--- config.mk ---
export PLATFORM = ihp-sg13g2
export DESIGN_NAME = clock_mirror_seq
export DESIGN_NICKNAME = d
export VERILOG_FILES = /design/src/rtl/clock_mirror_pkg.sv /design/src/rtl/mirror_phase_gen.sv /design/src/rtl/clock_mirror_seq.sv
export SDC_FILE = /design/constraint.sdc
export NUM_CORES = 1
export LEC_CHECK = 0
export CAP_MARGIN = 25
export CORE_AREA = 17 17 169 97
export DETAILED_ROUTE_END_ITERATION = 10
export DIE_AREA = 0 0 186 114
export DONT_BUFFER_PORTS = 1
export GPL_ROUTABILITY_DRIVEN = 0
export PLACE_DENSITY = 0.69
export SLEW_MARGIN = 40
export SYNTH_ARGS = -nofsm -noshare
export SYNTH_HDL_FRONTEND = slang
export SYNTH_SLANG_ARGS = --single-unit
--- constraint.sdc ---
create_clock -name clock -period 3 [get_ports clock]
set_input_delay 0.15 -clock clock [delete_from_list [all_inputs] [get_ports clock]]
set_output_delay 0.15 -clock clock [all_outputs]
set_load 0.01 [all_outputs]
--- src/rtl/clock_mirror_pkg.sv ---
`default_nettype none
// ============================================================================
//  Package     : clock_mirror_pkg
//  Description : Shared types and defaults for the clock mirror DDR data-pair
//                generator (clock_mirror_seq and mirror_phase_gen).
//                - state_e   : mirror FSM states
//                - DIV_W_DEF : default width of the divide selector
//                - CNT_W_DEF : default width of burst length / period counter
//                - FULL_RATE : div value meaning "one clock per mirror period"
//  Revision    : 1.0 - initial release
// ============================================================================
package clock_mirror_pkg;

  localparam int DIV_W_DEF = 4;
  localparam int CNT_W_DEF = 16;
  localparam int FULL_RATE = 0;

  typedef enum logic [1:0] {
    IDLE = 2'd0,
    RUN  = 2'd1,
    STOP = 2'd2
  } state_e;

endpackage : clock_mirror_pkg
`default_nettype wire

--- src/rtl/mirror_phase_gen.sv ---
`default_nettype none
// ============================================================================
//  Module      : mirror_phase_gen
//  Description : Phase counter, period-boundary flag and next-cycle D0/D1
//                pattern for the clock mirror.
//  Ports       :
//    clock_i     in   fabric clock
//    reset_i     in   asynchronous active-high reset
//    load_i      in   restart the phase counter at 0 on this edge
//    adv_i       in   advance the phase counter on this edge
//    div_cur_i   in   divide value governing the cycle now being emitted
//    div_nxt_i   in   divide value governing the next emitted cycle
//    inv_nxt_i   in   phase inversion governing the next emitted cycle
//    boundary_o  out  the cycle now being emitted is the last of its period
//    d0_nxt_o    out  D0 for the next cycle (ungated)
//    d1_nxt_o    out  D1 for the next cycle (ungated)
//  Revision    : 1.0 - initial release
// ============================================================================
module mirror_phase_gen
  import clock_mirror_pkg::*;
#(
  parameter int DIV_W = DIV_W_DEF
) (
  input  logic             clock_i,
  input  logic             reset_i,
  input  logic             load_i,
  input  logic             adv_i,
  input  logic [DIV_W-1:0] div_cur_i,
  input  logic [DIV_W-1:0] div_nxt_i,
  input  logic             inv_nxt_i,
  output logic             boundary_o,
  output logic             d0_nxt_o,
  output logic             d1_nxt_o
);

  // One extra bit: a period of 2*d clocks needs phase values up to 2*d-1.
  localparam int PH_W = DIV_W + 1;

  logic [PH_W-1:0] ph_q;
  logic [PH_W-1:0] ph_d;
  logic [PH_W-1:0] w_last;
  logic            w_high;

  assign w_last     = {div_cur_i, 1'b0} - PH_W'(1);
  // At full rate every clock is a complete period.
  assign boundary_o = (div_cur_i == DIV_W'(FULL_RATE)) || (ph_q == w_last);

  always_comb begin
    ph_d = ph_q;
    if (load_i || (adv_i && boundary_o)) begin
      ph_d = '0;
    end else if (adv_i) begin
      ph_d = ph_q + PH_W'(1);
    end
  end

  // Pattern is evaluated on the phase the next cycle will carry, so the
  // registered pin value lines up with the phase counter.
  assign w_high = (ph_d < {1'b0, div_nxt_i});

  always_comb begin
    if (div_nxt_i == DIV_W'(FULL_RATE)) begin
      d0_nxt_o = ~inv_nxt_i;
      d1_nxt_o = inv_nxt_i;
    end else begin
      d0_nxt_o = w_high ^ inv_nxt_i;
      d1_nxt_o = w_high ^ inv_nxt_i;
    end
  end

  always_ff @(posedge clock_i or posedge reset_i) begin
    if (reset_i) begin
      ph_q <= '0;
    end else begin
      ph_q <= ph_d;
    end
  end

endmodule : mirror_phase_gen
`default_nettype wire

--- src/rtl/clock_mirror_seq.sv ---
`default_nettype none
// ============================================================================
//  Module      : clock_mirror_seq
//  Description : Per-cycle DDR data-pair generator feeding an ODDR2 clock
//                mirror (C0 = clock, C1 = clock_180). Emits a gated,
//                optionally divided, burst-capable copy of clock. Start, stop
//                and divide changes only take effect at mirror period
//                boundaries; the pin always parks low.
//  Config      : MIRROR_PHASE_INV_EN - adds input phase_inv, latched with
//                div_sel; when set the emitted pair is inverted/swapped.
//  Ports       :
//    clock       in   fabric clock (also C0 of the mirror stage)
//    reset       in   asynchronous active-high reset
//    enable      in   1 = run, 0 = finish current period and park low
//    div_sel     in   0 = full rate, d>0 = period of 2*d clocks
//    burst_len   in   0 = continuous, n>0 = stop after n periods
//    phase_inv   in   (MIRROR_PHASE_INV_EN only) invert emitted phase
//    d0          out  mirror D0 (first half of clock period)
//    d1          out  mirror D1 (second half of clock period)
//    running     out  1 while in RUN or STOP
//    done        out  one-clock pulse on entry to IDLE
//    period_cnt  out  complete periods since last start (saturating)
//  Revision    : 1.0 - initial release
// ============================================================================
module clock_mirror_seq
  import clock_mirror_pkg::*;
#(
  parameter int DIV_W = DIV_W_DEF,
  parameter int CNT_W = CNT_W_DEF
) (
  input  logic             clock,
  input  logic             reset,
  input  logic             enable,
  input  logic [DIV_W-1:0] div_sel,
  input  logic [CNT_W-1:0] burst_len,
`ifdef MIRROR_PHASE_INV_EN
  input  logic             phase_inv,
`endif
  output logic             d0,
  output logic             d1,
  output logic             running,
  output logic             done,
  output logic [CNT_W-1:0] period_cnt
);

  state_e           state_q, state_d;
  logic [DIV_W-1:0] div_q, div_d;
  logic [CNT_W-1:0] burst_q, burst_d;
  logic [CNT_W-1:0] cnt_q, cnt_d;
  logic             arm_q, arm_d;
  logic             d0_q, d0_d;
  logic             d1_q, d1_d;
  logic             run_q, run_d;
  logic             done_q, done_d;
  logic             inv_q, inv_d;

  logic             w_active;
  logic             w_start;
  logic             w_boundary;
  logic             w_relatch;
  logic             w_burst_hit;
  logic [CNT_W-1:0] w_cnt_inc;
  logic             w_d0_nxt;
  logic             w_d1_nxt;
  logic             w_inv_src;

`ifdef MIRROR_PHASE_INV_EN
  assign w_inv_src = phase_inv;
`else
  assign w_inv_src = 1'b0;
`endif

  assign w_active    = (state_q != IDLE);
  // arm_q blocks a self-repeating burst: after a burst ends with enable
  // still high, enable must be seen low before another start.
  assign w_start     = (state_q == IDLE) && enable && arm_q;
  assign w_cnt_inc   = (&cnt_q) ? cnt_q : cnt_q + CNT_W'(1);
  assign w_burst_hit = (burst_q != '0) && (w_cnt_inc == burst_q);

  always_comb begin
    state_d   = state_q;
    burst_d   = burst_q;
    cnt_d     = cnt_q;
    arm_d     = arm_q;
    done_d    = 1'b0;
    w_relatch = 1'b0;
    case (state_q)
      IDLE: begin
        if (!enable) begin
          arm_d = 1'b1;
        end
        if (w_start) begin
          state_d   = RUN;
          burst_d   = burst_len;
          cnt_d     = '0;
          w_relatch = 1'b1;
        end
      end
      RUN: begin
        if (w_boundary) begin
          cnt_d     = w_cnt_inc;
          w_relatch = 1'b1;
          if (!enable || w_burst_hit) begin
            state_d = IDLE;
            done_d  = 1'b1;
            arm_d   = !(w_burst_hit && enable);
          end
        end else if (!enable) begin
          state_d = STOP;
        end
      end
      STOP: begin
        // A raised enable does not cancel the stop; it restarts from IDLE.
        if (w_boundary) begin
          cnt_d   = w_cnt_inc;
          state_d = IDLE;
          done_d  = 1'b1;
          arm_d   = !(w_burst_hit && enable);
        end
      end
      default: begin
        state_d = IDLE;
      end
    endcase
  end

  // Divide ratio and inversion are only picked up on start or at a boundary,
  // so a period in flight never changes shape.
  assign div_d = w_relatch ? div_sel   : div_q;
  assign inv_d = w_relatch ? w_inv_src : inv_q;

  assign run_d = (state_d != IDLE);
  assign d0_d  = run_d & w_d0_nxt;
  assign d1_d  = run_d & w_d1_nxt;

  mirror_phase_gen #(
    .DIV_W (DIV_W)
  ) u_phase_gen (
    .clock_i    (clock),
    .reset_i    (reset),
    .load_i     (w_start),
    .adv_i      (w_active),
    .div_cur_i  (div_q),
    .div_nxt_i  (div_d),
    .inv_nxt_i  (inv_d),
    .boundary_o (w_boundary),
    .d0_nxt_o   (w_d0_nxt),
    .d1_nxt_o   (w_d1_nxt)
  );

  always_ff @(posedge clock or posedge reset) begin
    if (reset) begin
      state_q <= IDLE;
      div_q   <= '0;
      burst_q <= '0;
      cnt_q   <= '0;
      arm_q   <= 1'b1;
      d0_q    <= 1'b0;
      d1_q    <= 1'b0;
      run_q   <= 1'b0;
      done_q  <= 1'b0;
      inv_q   <= 1'b0;
    end else begin
      state_q <= state_d;
      div_q   <= div_d;
      burst_q <= burst_d;
      cnt_q   <= cnt_d;
      arm_q   <= arm_d;
      d0_q    <= d0_d;
      d1_q    <= d1_d;
      run_q   <= run_d;
      done_q  <= done_d;
      inv_q   <= inv_d;
    end
  end

  assign d0         = d0_q;
  assign d1         = d1_q;
  assign running    = run_q;
  assign done       = done_q;
  assign period_cnt = cnt_q;

endmodule : clock_mirror_seq
`default_nettype wire
# After elaboration in Yosys (flattened, before gate mapping)
# Cells that the tools add are included.
[totals] reg_bits=49 in_bits=23 out_inout_bits=20
[op_classes] n_bitwise=4 n_eq_ne=10 mux=27 n_reduce_logical=23 addsub=3 n_lt_le_gt_ge=1
[ops] cell="16-bit 2-to-1 mux" count=3
[ops] cell="16-bit case mux with 2 select lines" count=1
[ops] cell="16-bit by 1-bit adder with 16-bit output, second input constant" count=1
[ops] cell="16-bit == test" count=1
[ops] cell="16-bit AND reduction" count=1
[ops] cell="16-bit nonzero test" count=1
[ops] cell="1-bit 2-to-1 mux" count=11
[ops] cell="2-bit 2-to-1 mux" count=5
[ops] cell="5-bit 2-to-1 mux" count=2
[ops] cell="4-bit logical NOT" count=2
[ops] cell="2-bit by 1-bit inequality test with 1-bit output, second input constant" count=4
[ops] cell="2-bit case mux with 3 select lines" count=1
[ops] cell="2-bit nonzero test" count=3
[ops] cell="5-bit by 1-bit adder with 5-bit output, second input constant" count=1
[ops] cell="5-bit == test" count=1
[ops] cell="1-bit logical AND" count=5
[ops] cell="5-bit by 4-bit less-than comparator with 1-bit output" count=1
[ops] cell="5-bit AND reduction" count=1
[ops] cell="5-bit by 1-bit subtractor with 5-bit output, second input constant" count=1
[ops] cell="4-bit 2-to-1 mux" count=1
[ops] cell="2-bit inequality test, second input constant" count=2
[ops] cell="1-bit case mux with 2 select lines" count=2
[ops] cell="1-bit logical OR" count=3
[ops] cell="1-bit case mux with 3 select lines" count=1
[ops] cell="other kinds (11)" count=13

# Depth between registers and ports, before layout
# Gate-level depths: netlist of run 1.
[depth] ltp_word=10 depth_mapped=15 ltp_nobuf=11

# Cells and area by module
# A second synthesis of run 1 with hierarchy kept.
[unflattened] hier_cells=401 area_unflattened_um2=6097.9
[modules_own_cells] mod="clock_mirror_seq" seq_area_each_um2=2155.5 instances=1 area_each_um2=4974.9 cells_per_inst=311
[modules_own_cells] mod="mirror_phase_gen" seq_area_each_um2=244.9 instances=1 area_each_um2=1123.0 cells_per_inst=90

# Least setup slack after synthesis of run 1
# Ideal clock, no wire load.
[synth_timing] path_kind="flip-flop to flip-flop" from="register cnt_q[3], in the netlist period_cnt[3]" to="register d1_q, in the netlist d1" setup_time_ps=127 t_arrival_ps=1698 path_stages_with_launch=15 required_ps=2873 slack_ps=1175 cell_sequence="dfrbpq_1 buf_8 nand4_1 buf_4 or4_1 buf_4 or2_1 buf_4 o21ai_1 a221oi_1 nor4_2 a21o_2 and2_2 or4_2 nand3b_1"
[synth_between] elab_chain_cells=10 elab_cells_between_ends=11 classes_between="add/sub: 1; eq/ne: 1; mux: 4; bitwise: 1; reduce/logical: 4"
[synth_lines] item="from (decl)" line="clock_mirror_seq.sv:49" rtl="logic [CNT_W-1:0] cnt_q, cnt_d;"
[synth_lines] item="from (signal assigned)" line="clock_mirror_seq.sv:167" rtl="cnt_q <= cnt_d;"
[synth_lines] item="16-bit by 1-bit adder with 16-bit output / 16-bit AND reduction (equally long branches)" line="clock_mirror_seq.sv:77" rtl="assign w_cnt_inc = (&cnt_q) ? cnt_q : cnt_q + CNT_W'(1);"
[synth_lines] item="16-bit 2-to-1 mux (*)" line="clock_mirror_seq.sv:77"
[synth_lines] item="16-bit == test (*)" line="clock_mirror_seq.sv:78" rtl="assign w_burst_hit = (burst_q != '0) && (w_cnt_inc == burst_q);"
[synth_lines] item="1-bit logical AND (*)" line="clock_mirror_seq.sv:78"
[synth_lines] item="1-bit logical OR (*)" line="clock_mirror_seq.sv:103" rtl="if (!enable || w_burst_hit) begin"
[synth_lines] item="2-bit 2-to-1 mux (*)" line="clock_mirror_seq.sv:103"
[synth_lines] item="2-bit 2-to-1 mux (*)" line="clock_mirror_seq.sv:100" rtl="if (w_boundary) begin"
[synth_lines] item="2-bit case mux with 3 select lines (*)" line="clock_mirror_seq.sv:87" rtl="case (state_q)"
[synth_lines] item="2-bit nonzero test (*)" line="clock_mirror_seq.sv:132" rtl="assign run_d = (state_d != IDLE);"
[synth_lines] item="1-bit AND (*)" line="clock_mirror_seq.sv:134" rtl="assign d1_d = run_d & w_d1_nxt;"
[synth_lines] item="named net d1_d" line="clock_mirror_seq.sv:52" rtl="logic d1_q, d1_d;"
[synth_lines] item="to (signal assigned)" line="clock_mirror_seq.sv:159" rtl="d1_q <= 1'b0;"
[synth_lines] item="to (signal assigned)" line="clock_mirror_seq.sv:170" rtl="d1_q <= d1_d;"
[synth_lines] item="to (decl)" line="clock_mirror_seq.sv:52"
# The timed path passes the listed nets; every way through them passes the cells marked *.
# A chain may end at the register's enable or synchronous reset.

# Worst setup path after layout of run 1
[layout_timing] from="register cnt_q[3], in the netlist period_cnt[3]" to="register d0_q, in the netlist d0"
[layout_between] elab_chain_cells=10 elab_cells_between_ends=11 classes_between="add/sub: 1; eq/ne: 1; mux: 4; bitwise: 1; reduce/logical: 4"
[layout_lines] item="16-bit by 1-bit adder with 16-bit output / 16-bit AND reduction (equally long branches)" line="clock_mirror_seq.sv:77"
[layout_lines] item="16-bit 2-to-1 mux (*)" line="clock_mirror_seq.sv:77"
[layout_lines] item="16-bit == test (*)" line="clock_mirror_seq.sv:78"
[layout_lines] item="1-bit logical AND (*)" line="clock_mirror_seq.sv:78"
[layout_lines] item="1-bit logical OR (*)" line="clock_mirror_seq.sv:103"
[layout_lines] item="2-bit 2-to-1 mux (*)" line="clock_mirror_seq.sv:103"
[layout_lines] item="2-bit 2-to-1 mux (*)" line="clock_mirror_seq.sv:100"
[layout_lines] item="2-bit case mux with 3 select lines (*)" line="clock_mirror_seq.sv:87"
[layout_lines] item="2-bit nonzero test (*)" line="clock_mirror_seq.sv:132"
[layout_lines] item="1-bit AND (*)" line="clock_mirror_seq.sv:133" rtl="assign d0_d = run_d & w_d0_nxt;"
[layout_lines] item="named net d0_d" line="clock_mirror_seq.sv:51" rtl="logic d0_q, d0_d;"
[layout_lines] item="to (signal assigned)" line="clock_mirror_seq.sv:158" rtl="d0_q <= 1'b0;"
[layout_lines] item="to (signal assigned)" line="clock_mirror_seq.sv:169" rtl="d0_q <= d0_d;"
[layout_lines] item="to (decl)" line="clock_mirror_seq.sv:51"
# Marks and branches as above.

==> PnR_summary.wiki, run 1 <==
{| class="wikitable"
! Metric !! Value
|-
| Clock period minus worst slack || 2361 ps
|-
| Largest driver fanout on the critical path || 8
|-
| Max Cap Viol || 0
|-
| Antenna Cells || 0
|-
| Die width || 186 um
|-
| Worst-case vdd ir drop || 5.519 mV
|-
| Number of buffers inserted by port buffering || 0
|-
| DRC || 0
|-
| Worst Hold End || burst_q[4]
|-
| Dominant combinational cell family by area after synthesis || simple AND/OR/NAND/NOR gates
|-
| Setup repair after global routing missed its margin || no
|-
| Avg WL per Cell || 27.96 um
|-
| TritonCTS clock tree || done
|-
| Maximum clock path buffer count || 2
|-
| # Post-CTS Setup Buffers || 0
|-
| WP data arrival || 2420 ps
|-
| Number of vias after detailed routing || 3,103
|-
| Area of the core region || 11,470 um2
|-
| Flip-flop and latch count after synthesis || 49
|-
| Clock net sink count || 49
|-
| Number of H-tree levels || 3
|-
| Area growth from synthesis to layout || 1.274%
|-
| FP Rows || 20
|-
| CTS Hold Buffers Added || 0
|-
| Number of cells on the worst reg-to-reg path || 11
|-
| Setup tns final || 0 ps
|-
| Simple-gate share of the synthesized area || 27.53%
|-
| Kind of launch point of the worst setup path || flip-flop
|-
| Wire length of the first global-routing pass || 19,540 um
|-
| WL Metal2 || 6386 um
|-
| Path category of the worst min-delay check || input pin to flip-flop
|-
| Clock transition at the registers of the reported paths || 30 ps
|-
| Critical path capture point type || flip-flop
|-
| Routed wl Metal4 || 289 um
|-
| Metal3 wire len || 5677 um
|-
| Total detailed-routing wirelength || 12,390 um
|-
| Compound-gate portion of the synthesized area || 17.02%
|-
| Uppermost layer routed || Metal5
|-
| Destination of the worst register-to-register timing path || d0
|-
| Part of the cycle the worst path needs || 78.69%
|-
| Post-synthesis sequential area ratio || 38.31%
|-
| Worst-case hold slack || 62.29 ps
|-
| Leakage || 344.9 nW
|-
| Vias in the first global route || 2,996
|-
| PostCTS Resize Cnt || 0
|-
| Register-to-register setup slack || 640 ps
|-
| Largest clock skew in the final design || 5.960 ps
|-
| Floorplan die height || 114 um
|-
| Crit path setup slack, layout || 639.2 ps
|-
| Post-synth top flop || sg13g2_dfrbpq_1
|-
| Power density over the cells || 409.4 nW/um2
|-
| Effective utilization at floorplan || 54.65%
|-
| Final Setup Violations || 0
|-
| Largest net degree at the start of global routing || 9
|-
| Grt total ovfl || 0
|-
| Max-slew violation count || 0
|-
| CTS buffer count || 9
|-
| Placed Cells incl. Taps || 427
|-
| Number of nets still failing antenna checks after routing || 0
|-
| Status || completed
|-
| Root buffer selected by CTS || sg13g2_buf_8
|-
| Number of max-fanout violations in the final report || 0
|-
| Xor-xnor portion of the synthesized cell area || 3.706%
|-
| Max-slew headroom || 85.19%
|-
| Slew of the pin with the lowest slew margin || 371.4 ps
|-
| Final core area utilization || 55.35%
|-
| Area share of the largest cell type after synthesis || 38.31%
|-
| Count of endpoints failing hold in the final timing report || 0
|-
| Global router's overall resource usage || 8.087%
|-
| Startpoint of the most critical register-to-register path || period_cnt[3]
|-
| Max Clock Freq || 423.6 MHz
|-
| Layout cell share with drive strength beyond 1 || 4.966%
|-
| Mux contribution to synthesized area || 4.922%
|-
| Die area || 21,200 um2
|-
| Syn Area/Cell || 14.47 um2
|-
| Final cell count without fillers || 443
|-
| Number of antenna violations at the first check in global routing || 0
|-
| I/O pin cnt || 43
|-
| Cell taking the most area after synthesis || sg13g2_dfrbpq_1
|-
| Mapped Area || 6267 um2
|-
| Synthesis warning total || 1
|-
| DRC violation total after the first TritonRoute iteration || 317
|-
| Start point of the worst min-delay path || burst_len[4]
|-
| Most frequent cells after synthesis || sg13g2_dfrbpq_1 (49), sg13g2_nand2_1 (38), sg13g2_a21oi_1 (34), sg13g2_o21ai_1 (34), sg13g2_nor2_1 (31)
|-
| Kind of critical path || flip-flop to flip-flop
|-
| Later-pin clock latency in the skew report || 180 ps
|-
| Synth unique cells || 38
|-
| Ranking of synthesized cells by area || sg13g2_dfrbpq_1 (38%), sg13g2_a21oi_1 (4.9%), sg13g2_mux2_1 (4.9%)
|-
| Detailed-route vias per instance || 7.005
|-
| Cell depth of the worst min-delay path || 2
|-
| Worst EP required || 3060 ps
|-
| Post-detailed-placement half-perimeter wirelength || 9728 um
|-
| Pre-CTS setup slack || 699.7 ps
|-
| Tap Cells || 0
|-
| Post-layout net count || 461
|-
| Gate count of the mapped netlist || 433
|-
| Most numerous cell in the Yosys netlist || sg13g2_dfrbpq_1
|-
| Pre-antenna DRT Iters || 4
|-
| Post-Syn Nets || 456
|}
[cells by family after synthesis]
logic type,after synthesis
AND/OR/NAND/NOR,187
AO/OA/AOI/OAI,102
buffers and inverters,62
flip-flops,49
multiplexers,17
XOR/XNOR,16
[worst max-delay path: stages (launching register included)]
cell and delay (ps):
sg13g2_dfrbpq_1 280, sg13g2_nand4_1 370, sg13g2_buf_1 240, sg13g2_nor4_2 290
sg13g2_nor2_1 80, sg13g2_and2_1 90, sg13g2_a221oi_1 190, sg13g2_nor4_2 120
sg13g2_a21o_2 170, sg13g2_and2_2 100, sg13g2_or4_2 250, sg13g2_nand3_1 60
[how the worst max path moves through the flow]
stage	start	endpoint	slack, ps
global route	period_cnt[3]	d1	470
global placement	period_cnt[3]	d1	740
detailed placement	period_cnt[3]	d0	700
CTS	period_cnt[3]	d0	670
floorplan	period_cnt[3]	d1	1170
finish	period_cnt[3]	d0	640
[power breakdown]
group | total [mW] | internal [mW] | switching [mW]
Clock | 0.412 | 0.228 | 0.183
Sequential | 1.34 | 1.18 | 0.159
Combinational | 0.848 | 0.364 | 0.485
[routing by layer]
layer | GRT usage (%) | up-vias
Metal2 | 19.84 | 1449
Metal5 | 0 | -
Metal3 | 13.32 | 85
Metal4 | 0 | 5
Metal1 | - | 1564
[stage by stage]
stage          cell area, um2  total power [mW]
2_1_floorplan            6267             2.008
3_3_place_gp             6096             2.148
3_5_place_dp             6096             2.186
4_1_cts                  6347             2.598
5_1_grt                  6347             2.749
6_report                 6347             2.598
[layout make-up]
class,count,area (um2)
inverter,25,137.9
multi-input combinational,322,3333
clock buffer,9,212.3
timing repair buffer,31,225.0
sequential,49,2400
clock inverter,7,38.10
fill,655,5120
[registers in the layout, summed over array words and instances (netlist names)]
signal / count
period_cnt: 16
arm_q: 1
done: 1
d0: 1
div_q: 4
state_q: 2
u_phase_gen.ph_q: 5
running: 1
d1: 1
inv_q: 1
burst_q: 16
[placed cells by master, fill, tap and decap left out]
cell type and count:
sg13g2_inv_2 1, sg13g2_nor2_1 31, sg13g2_a21oi_1 34, sg13g2_and3_1 4
sg13g2_nand4_1 7, sg13g2_or4_2 1, sg13g2_and4_1 5, sg13g2_dfrbpq_1 49
sg13g2_nor3_2 1, sg13g2_a221oi_1 14, sg13g2_xor2_1 9, sg13g2_buf_1 31
sg13g2_nor2_2 1, sg13g2_mux2_1 17, sg13g2_nor4_1 4, sg13g2_nor2b_1 11
sg13g2_nand2b_1 14, sg13g2_or3_1 2, sg13g2_o21ai_1 34, sg13g2_nand3_1 22
sg13g2_a22oi_1 8, sg13g2_nor3_1 19, sg13g2_a21oi_2 3, sg13g2_and2_1 9
sg13g2_inv_1 31, sg13g2_a21o_1 8, sg13g2_and2_2 1, sg13g2_nand2_1 38
sg13g2_or4_1 3, sg13g2_or2_1 7, sg13g2_a21o_2 1, sg13g2_nand3b_1 3
sg13g2_xnor2_1 7, sg13g2_nor4_2 3, sg13g2_buf_8 9, sg13g2_nand2_2 1
Power figures use the tool's default switching activity.
==> run 2, diff against run 1 <==
Settings changed: ABC_AREA set to 1, CORE_AREA 17 17 169 97 to 17 17 153 89, DIE_AREA 0 0 186 114 to 0 0 170 106, PLACE_DENSITY 0.69 to 0.7.
Clock period 3 ns to 2.2 ns, I/O delays scaled along.
==> run 2 against run 1 <==
Against the previous run: wire length decreased by 23%; sequential power rose by 27%; final cell count fell by 3.4%; synthesized area shrank 20%; global-route usage down 0.79 points; power grew 18%; combinational power increased by 16%; synthesized cell count fell by 18%; sequential share of layout area up 3.7 points; clock power fell by 10%; core utilization up 7.6 points; critical endpoint unchanged.
==> PnR_summary.wiki, run 2 <==
{| class="wikitable"
! Metric !! Value
|-
| Kind of launch point of the worst setup path || flip-flop
|-
| WL Metal2 || 4407 um (-31%)
|-
| Max-slew headroom || 89.23% (+4.0 points)
|-
| Part of the cycle the worst path needs || 98.03% (+19 points)
|-
| Area share of the largest cell type after synthesis || 47.95% (+9.6 points)
|-
| Placed Cells incl. Taps || 375 (-12%)
|-
| Total detailed-routing wirelength || 9508 um (-23%)
|-
| Tap Cells || 0 (unchanged)
|-
| Critical path capture point type || flip-flop
|-
| I/O pin cnt || 43 (unchanged)
|-
| Comb power frac || 32.2% (-0.5 points)
|-
| Number of H-tree levels || 3 (unchanged)
|-
| Leakage || 241.9 nW (-30%)
|-
| Flip-flop and latch count after synthesis || 49 (unchanged)
|-
| Max-slew violation count || 0 (unchanged)
|-
| Metal3 wire len || 4945 um (-13%)
|-
| FP Rows || 18 (-10%)
|-
| Sequential share of power || 55.6% (+4.1 points)
|-
| Power density over the cells || 528.2 nW/um2 (+29%)
|-
| Synth unique cells || 23 (-39%)
|-
| Most frequent cells after synthesis || sg13g2_nand2_1 (90), sg13g2_inv_1 (58), sg13g2_dfrbpq_1 (49)
|-
| Uppermost layer routed || Metal4
|-
| Routed wl Metal4 || 155 um (-46%)
|-
| Count of endpoints failing hold in the final timing report || 0 (unchanged)
|-
| Post-synthesis sequential area ratio || 47.95% (+9.6 points)
|-
| Root buffer selected by CTS || sg13g2_buf_4
|-
| Kind of critical path || flip-flop to flip-flop
|-
| Number of antenna violations at the first check in global routing || 0 (unchanged)
|-
| WP data arrival || 2290 ps (-130 ps)
|-
| Die area || 18,020 um2 (-15%)
|-
| Clock period minus worst slack || 2157 ps (-204.1 ps)
|-
| Path category of the worst min-delay check || input pin to flip-flop
|-
| Setup repair after global routing missed its margin || yes
|-
| Top library cells by usage in the layout, fill and taps aside || sg13g2_nand2_1 (80), sg13g2_inv_1 (64), sg13g2_dfrbpq_1 (47)
|-
| Synthesis warning total || 1 (unchanged)
|-
| Slew of the pin with the lowest slew margin || 270.0 ps (-101.4 ps)
|-
| DRC || 0 (unchanged)
|-
| Max Cap Viol || 0 (unchanged)
|-
| Post-synth top flop || sg13g2_dfrbpq_1
|-
| Floorplan die height || 106 um (-7.0%)
|-
| Maximum clock path buffer count || 2 (unchanged)
|-
| Die width || 170 um (-8.6%)
|-
| Ranking of synthesized cells by area || sg13g2_dfrbpq_1 (48%), sg13g2_nand2_1 (13%), sg13g2_inv_1 (6.3%)
|-
| Number of buffers inserted by port buffering || 0 (unchanged)
|-
| Number of nets still failing antenna checks after routing || 0 (unchanged)
|-
| Gate count of the mapped netlist || 356 (-18%)
|-
| Post-Syn Nets || 379 (-17%)
|-
| Vias in the first global route || 2,502 (-16%)
|-
| Switching Share || 29.69% (-2.2 points)
|-
| Cell taking the most area after synthesis || sg13g2_dfrbpq_1
|-
| Worst-case vdd ir drop || 4.209 mV (-24%)
|-
| Design Area, Final || 5795 um2 (-8.7%)
|-
| DRC violation total after the first TritonRoute iteration || 135 (-57%)
|-
| Global router's overall resource usage || 7.300% (-0.79 points)
|-
| Later-pin clock latency in the skew report || 240 ps (+60 ps)
|-
| Avg WL per Cell || 22.21 um (-21%)
|-
| Net switching power || 0.9088 mW (+9.9%)
|-
| Filler Cell Count || 496 (-24%)
|-
| Internal power || 2.152 mW (+22%)
|-
| Wire length of the first global-routing pass || 14,680 um (-25%)
|-
| Layout cell share with drive strength beyond 1 || 10.75% (+5.8 points)
|-
| Status || completed
|-
| Clock transition at the registers of the reported paths || 50 ps (+20 ps)
|-
| Most numerous cell in the Yosys netlist || sg13g2_nand2_1
|-
| TritonCTS clock tree || done
|-
| Syn Area/Cell || 14.06 um2 (-2.8%)
|-
| Pre-antenna DRT Iters || 4 (unchanged)
|-
| Antenna Cells || 0 (unchanged)
|-
| Detailed-route vias per instance || 5.621 (-20%)
|-
| Mapped Area || 5006 um2 (-20%)
|-
| Final Setup Violations || 0 (unchanged)
|-
| Max Clock Freq || 463.7 MHz (+9.5%)
|-
| Clock net sink count || 49 (unchanged)
|-
| Area of the core region || 9210 um2 (-20%)
|-
| Grt total ovfl || 0 (unchanged)
|-
| Overall power after layout || 3.061 mW (+18%)
|-
| Post-detailed-placement half-perimeter wirelength || 7241 um (-26%)
|-
| Effective utilization at floorplan || 54.35% (-0.30 points)
|-
| Clock Power Share || 12.1% (-3.7 points)
|-
| Worst EP required || 2330 ps (-730 ps)
|-
| Dpl cell area || 5106 um2 (-16%)
|-
| Largest clock skew in the final design || 7.006 ps (+1.046 ps)
|-
| Largest driver fanout on the critical path || 6 (-2)
|-
| Setup tns final || 0 ps (unchanged)
|-
| Final cell count without fillers || 428 (-3.4%)
|-
| CTS buffer count || 9 (unchanged)
|-
| Area growth from synthesis to layout || 15.77%
|-
| Post-layout net count || 446 (-3.3%)
|-
| Largest net degree at the start of global routing || 9 (unchanged)
|-
| Number of max-fanout violations in the final report || 0 (unchanged)
|-
| Number of vias after detailed routing || 2,406 (-22%)
|-
| Most common cell after layout, fill and taps aside || sg13g2_nand2_1
|}
## run 2: cell types whose count changed in the layout (fill, tap and decap cells not counted), sizes merged, moves of 7 or more
cell	before	now
nand2	39	96
dlygate4sd3	0	16
xnor2	7	19
xor2	9	1
a21oi	37	12
a221oi	14	0
mux2	17	5
nor3	20	7
and2	10	0
buf	40	57
a21o	9	0
or2	7	0
inv	32	65
## run 2: what timing repair did
item | 4_1_cts | 5_1_grt
hold buffers | 16 | 0
setup buffers | 2 | 21
pin swaps | 0 | 17
setup endpoints to repair | 4 | 6
resized for setup | 0 | 27
hold endpoints to repair | 16 | 0
## run 2: worst max-delay path, cell delays in order, from the launching register on
cell and delay, ps:
sg13g2_dfrbpq_2 190, sg13g2_nand2_2 70, sg13g2_nor3_2 140, sg13g2_nand4_1 200
sg13g2_nor3_2 130, sg13g2_nand4_1 120, sg13g2_buf_2 130, sg13g2_nor3_2 100
sg13g2_nand3_1 110, sg13g2_buf_2 120, sg13g2_buf_8 90, sg13g2_nand2_1 50
sg13g2_xnor2_1 70, sg13g2_nor2_1 90, sg13g2_nand2_2 60, sg13g2_nor2_2 70
sg13g2_nand2_2 70, sg13g2_nand2_2 60, sg13g2_nand2_2 60, sg13g2_nor2b_2 70
sg13g2_nor2b_1 40
## run 2: final timing paths
check | endpoint | from | depth (start not counted) | slack (ps)
max in group asynchronous | burst_q[8] | reset | 3 | 1510
setup reg to reg | d0 | period_cnt[0] | 20 | 40
setup / recovery | d0 | period_cnt[0] | 20 | 40
hold reg to reg | arm_q | arm_q | 2 | 300
min in group asynchronous | u_phase_gen.ph_q[4] | reset | 1 | 130
hold / removal | div_q[0] | div_sel[0] | 3 | 70
## run 2: area by class of cell
cell class                      count  area [um2]  area share, %
Inverter                           58       317.5          5.479
Sequential cell                    49        2404          41.48
Clock inverter                      7       38.10         0.6575
Timing Repair Buffer               64       656.8          11.33
Multi-Input combinational cell    241        2248          38.79
Clock buffer                        9       130.6          2.254
## run 2: layer usage
metal | GRT usage (%) | up-vias
Metal1 | - | 1292
Metal2 | 15.14 | 1073
Metal4 | 0 | 0
Metal5 | 0 | -
Metal3 | 14.11 | 41
## run 2: per-stage QoR
step / worst slack, ps / hold WS, ps / util [%]
CTS: 16.83 / 49.89 / 60.28
finish: 43.27 / 69.39 / 62.92
global placement: 101.9 / 213.5 / 55.44
floorplan: 94.32 / 209.4 / -
global route: -179.3 / 53.18 / 62.92
detailed placement: -51.50 / 212.9 / 55.44
## run 2: cells by family after synthesis
kind of cell,after synthesis,synth area share (%)
flops,49,47.95
buf+inv,66,8.409
simple gates,171,27.80
mux,5,1.812
xor+xnor,20,5.799
compound gates,45,8.226
## run 2: power by group through the flow
stage / Sequential (mW) / Combinational [mW] / Clock [mW]
after CTS: 1.70 / 0.946 / 0.375
final: 1.70 / 0.987 / 0.371
after detailed placement: 1.72 / 0.923 / 0
after global placement: 1.71 / 0.902 / 0
after floorplan: 1.69 / 0.713 / 0
after global routing: 1.73 / 1.12 / 0.414
==> run 3, diff against run 2 <==
Settings changed: HOLD_SLACK_MARGIN set to 0.1.
==> run 3 against run 2 <==
Against the previous run: clock-buffer cell count unchanged; sequential cell count unchanged; first-iteration DRC count is 8.1% lower; final cell count is 1.2% higher; fmax decreased by 0.45%; worst hold slack gained 68 ps; via count is 1.2% higher; largest cell class unchanged; largest power group unchanged.
==> PnR_summary.wiki, run 3 (synthesized netlist as in run 2, its figures left out) <==
{| class="wikitable"
! Metric !! Value
|-
| Status || completed
|-
| Grt total ovfl || 0 (unchanged)
|-
| Setup tns final || 0 ps (unchanged)
|-
| Die width || 170 um (unchanged)
|-
| Filler Cell Count || 490 (-1.2%)
|-
| Effective utilization at floorplan || 54.35% (unchanged)
|-
| Maximum clock path buffer count || 2 (unchanged)
|-
| Max Clock Freq || 461.6 MHz (-0.45%)
|-
| WP data arrival || 2290 ps (about the same)
|-
| FP Rows || 18 (unchanged)
|-
| Root buffer selected by CTS || sg13g2_buf_4
|-
| Later-pin clock latency in the skew report || 240 ps (about the same)
|-
| Setup repair after global routing missed its margin || yes
|-
| Number of buffers inserted by port buffering || 0 (unchanged)
|-
| Pre-antenna DRT Iters || 4 (unchanged)
|-
| Design Area, Final || 5877 um2 (+1.4%)
|-
| Wire length of the first global-routing pass || 14,770 um (+0.64%)
|-
| Placed Cells incl. Taps || 375 (unchanged)
|-
| Largest driver fanout on the critical path || 6 (unchanged)
|-
| Worst-case vdd ir drop || 4.634 mV (+10%)
|-
| I/O pin cnt || 43 (unchanged)
|-
| Worst-case hold slack || 137.9 ps (+68.48 ps)
|-
| Final core area utilization || 63.81% (+0.89 points)
|-
| Path category of the worst min-delay check || input pin to asynchronous set/reset pin
|-
| Overall power after layout || 3.063 mW (about the same)
|-
| Largest clock skew in the final design || 5.141 ps (-1.865 ps)
|-
| Clock transition at the registers of the reported paths || 50 ps (about the same)
|-
| Total detailed-routing wirelength || 9584 um (+0.80%)
|-
| Area of the core region || 9210 um2 (unchanged)
|-
| Layout cell share with drive strength beyond 1 || 10.62% (-0.12 points)
|-
| Number of nets still failing antenna checks after routing || 0 (unchanged)
|-
| DRC || 0 (unchanged)
|-
| Number of antenna violations at the first check in global routing || 0 (unchanged)
|-
| Kind of critical path || flip-flop to flip-flop
|-
| Max-slew headroom || 89.21% (about the same)
|-
| Die area || 18,020 um2 (unchanged)
|-
| Slew of the pin with the lowest slew margin || 270.7 ps (+0.6866 ps)
|-
| Number of max-fanout violations in the final report || 0 (unchanged)
|-
| Count of endpoints failing hold in the final timing report || 0 (unchanged)
|-
| Dpl cell area || 5106 um2 (unchanged)
|-
| Max-slew violation count || 0 (unchanged)
|-
| Pre-CTS setup slack || -51.50 ps (unchanged)
|-
| Antenna Cells || 0 (unchanged)
|-
| Critical path capture point type || flip-flop
|-
| Power density over the cells || 521.1 nW/um2 (-1.3%)
|-
| Number of vias after detailed routing || 2,434 (+1.2%)
|-
| Worst EP required || 2330 ps (about the same)
|-
| Clock net sink count || 49 (unchanged)
|-
| Clock period minus worst slack || 2166 ps (+9.723 ps)
|-
| Crit path setup slack, layout || 33.55 ps (-9.723 ps)
|-
| Area growth from synthesis to layout || 17.40%
|-
| TritonCTS clock tree || done
|-
| Final cell count without fillers || 433 (+1.2%)
|-
| Floorplan die height || 106 um (unchanged)
|-
| Largest net degree at the start of global routing || 9 (unchanged)
|-
| CTS buffer count || 9 (unchanged)
|-
| Most common cell after layout, fill and taps aside || sg13g2_nand2_1
|-
| Number of H-tree levels || 3 (unchanged)
|-
| Final Setup Violations || 0 (unchanged)
|-
| Kind of launch point of the worst setup path || flip-flop
|-
| Detailed-route vias per instance || 5.621 (about the same)
|-
| Max Cap Viol || 0 (unchanged)
|-
| Post-detailed-placement half-perimeter wirelength || 7241 um (unchanged)
|-
| Top library cells by usage in the layout, fill and taps aside || sg13g2_nand2_1 (80), sg13g2_inv_1 (64), sg13g2_dfrbpq_1 (47)
|-
| Leakage || 238.8 nW (-1.3%)
|-
| DRC violation total after the first TritonRoute iteration || 124 (-8.1%)
|-
| Vias in the first global route || 2,514 (+0.48%)
|-
| Global router's overall resource usage || 7.351% (+0.051 points)
|-
| Avg WL per Cell || 22.13 um (-0.36%)
|-
| Tap Cells || 0 (unchanged)
|-
| Post-layout net count || 451 (+1.1%)
|-
| Part of the cycle the worst path needs || 98.48% (+0.44 points)
|}
run 3: area by class of cell:
cell class | count | area, um2 | share of cell area (%)
Multi-Input combinational cell | 241 | 2248 | 38.25
Clock buffer | 9 | 130.6 | 2.223
Clock inverter | 7 | 38.10 | 0.6483
Inverter | 58 | 317.5 | 5.403
Timing Repair Buffer | 69 | 738.5 | 12.57
Sequential cell | 49 | 2404 | 40.91
run 3: where the power goes:
group	internal, mW	switching, mW
registers	1.59	0.116
clock network	0.160	0.207
logic	0.409	0.582
total	2.16	0.905
run 3: repair_timing:
action                                  CTS  global route
endpoints found under the setup margin    4             6
hold buffers                             21             0
resized for setup                         0            27
setup buffers                             2            21
endpoints found under the hold margin    22             0
cloned                                    0             0
pin swaps                                 0            17
run 3: worst paths after layout:
kind,slack (ps),cells past startpoint,start,end
max reg2reg,30,20,period_cnt[0],d0
min in group clock,300,2,arm_q,arm_q
max,30,20,period_cnt[0],d0
max in group asynchronous,1510,3,reset,burst_q[9]
min,140,1,reset,u_phase_gen.ph_q[4]
min reg2reg,300,2,arm_q,arm_q
run 3: metal layers:
layer   routed length (um)  up-vias  share of wire, %  global-route usage, %
Metal4                 157        2               1.6                      0
Metal1                   -     1301                 -                      -
Metal5                  16        -              0.17                      0
Metal3                4962       40                52                  14.11
Metal2                4448     1091                46                  15.37
run 3: critical path, cell delays in order, from the launching register on:
cell	delay, ps
sg13g2_dfrbpq_2	190
sg13g2_nand2_2	70
sg13g2_nor3_2	140
sg13g2_nand4_1	200
sg13g2_nor3_2	130
sg13g2_nand4_1	120
sg13g2_buf_2	130
sg13g2_nor3_2	100
sg13g2_nand3_1	110
sg13g2_buf_2	120
sg13g2_buf_8	80
sg13g2_nand2_1	50
sg13g2_xnor2_1	80
sg13g2_nor2_1	100
sg13g2_nand2_2	70
sg13g2_nor2_2	70
sg13g2_nand2_2	70
sg13g2_nand2_2	50
sg13g2_nand2_2	60
sg13g2_nor2b_2	70
sg13g2_nor2b_1	40
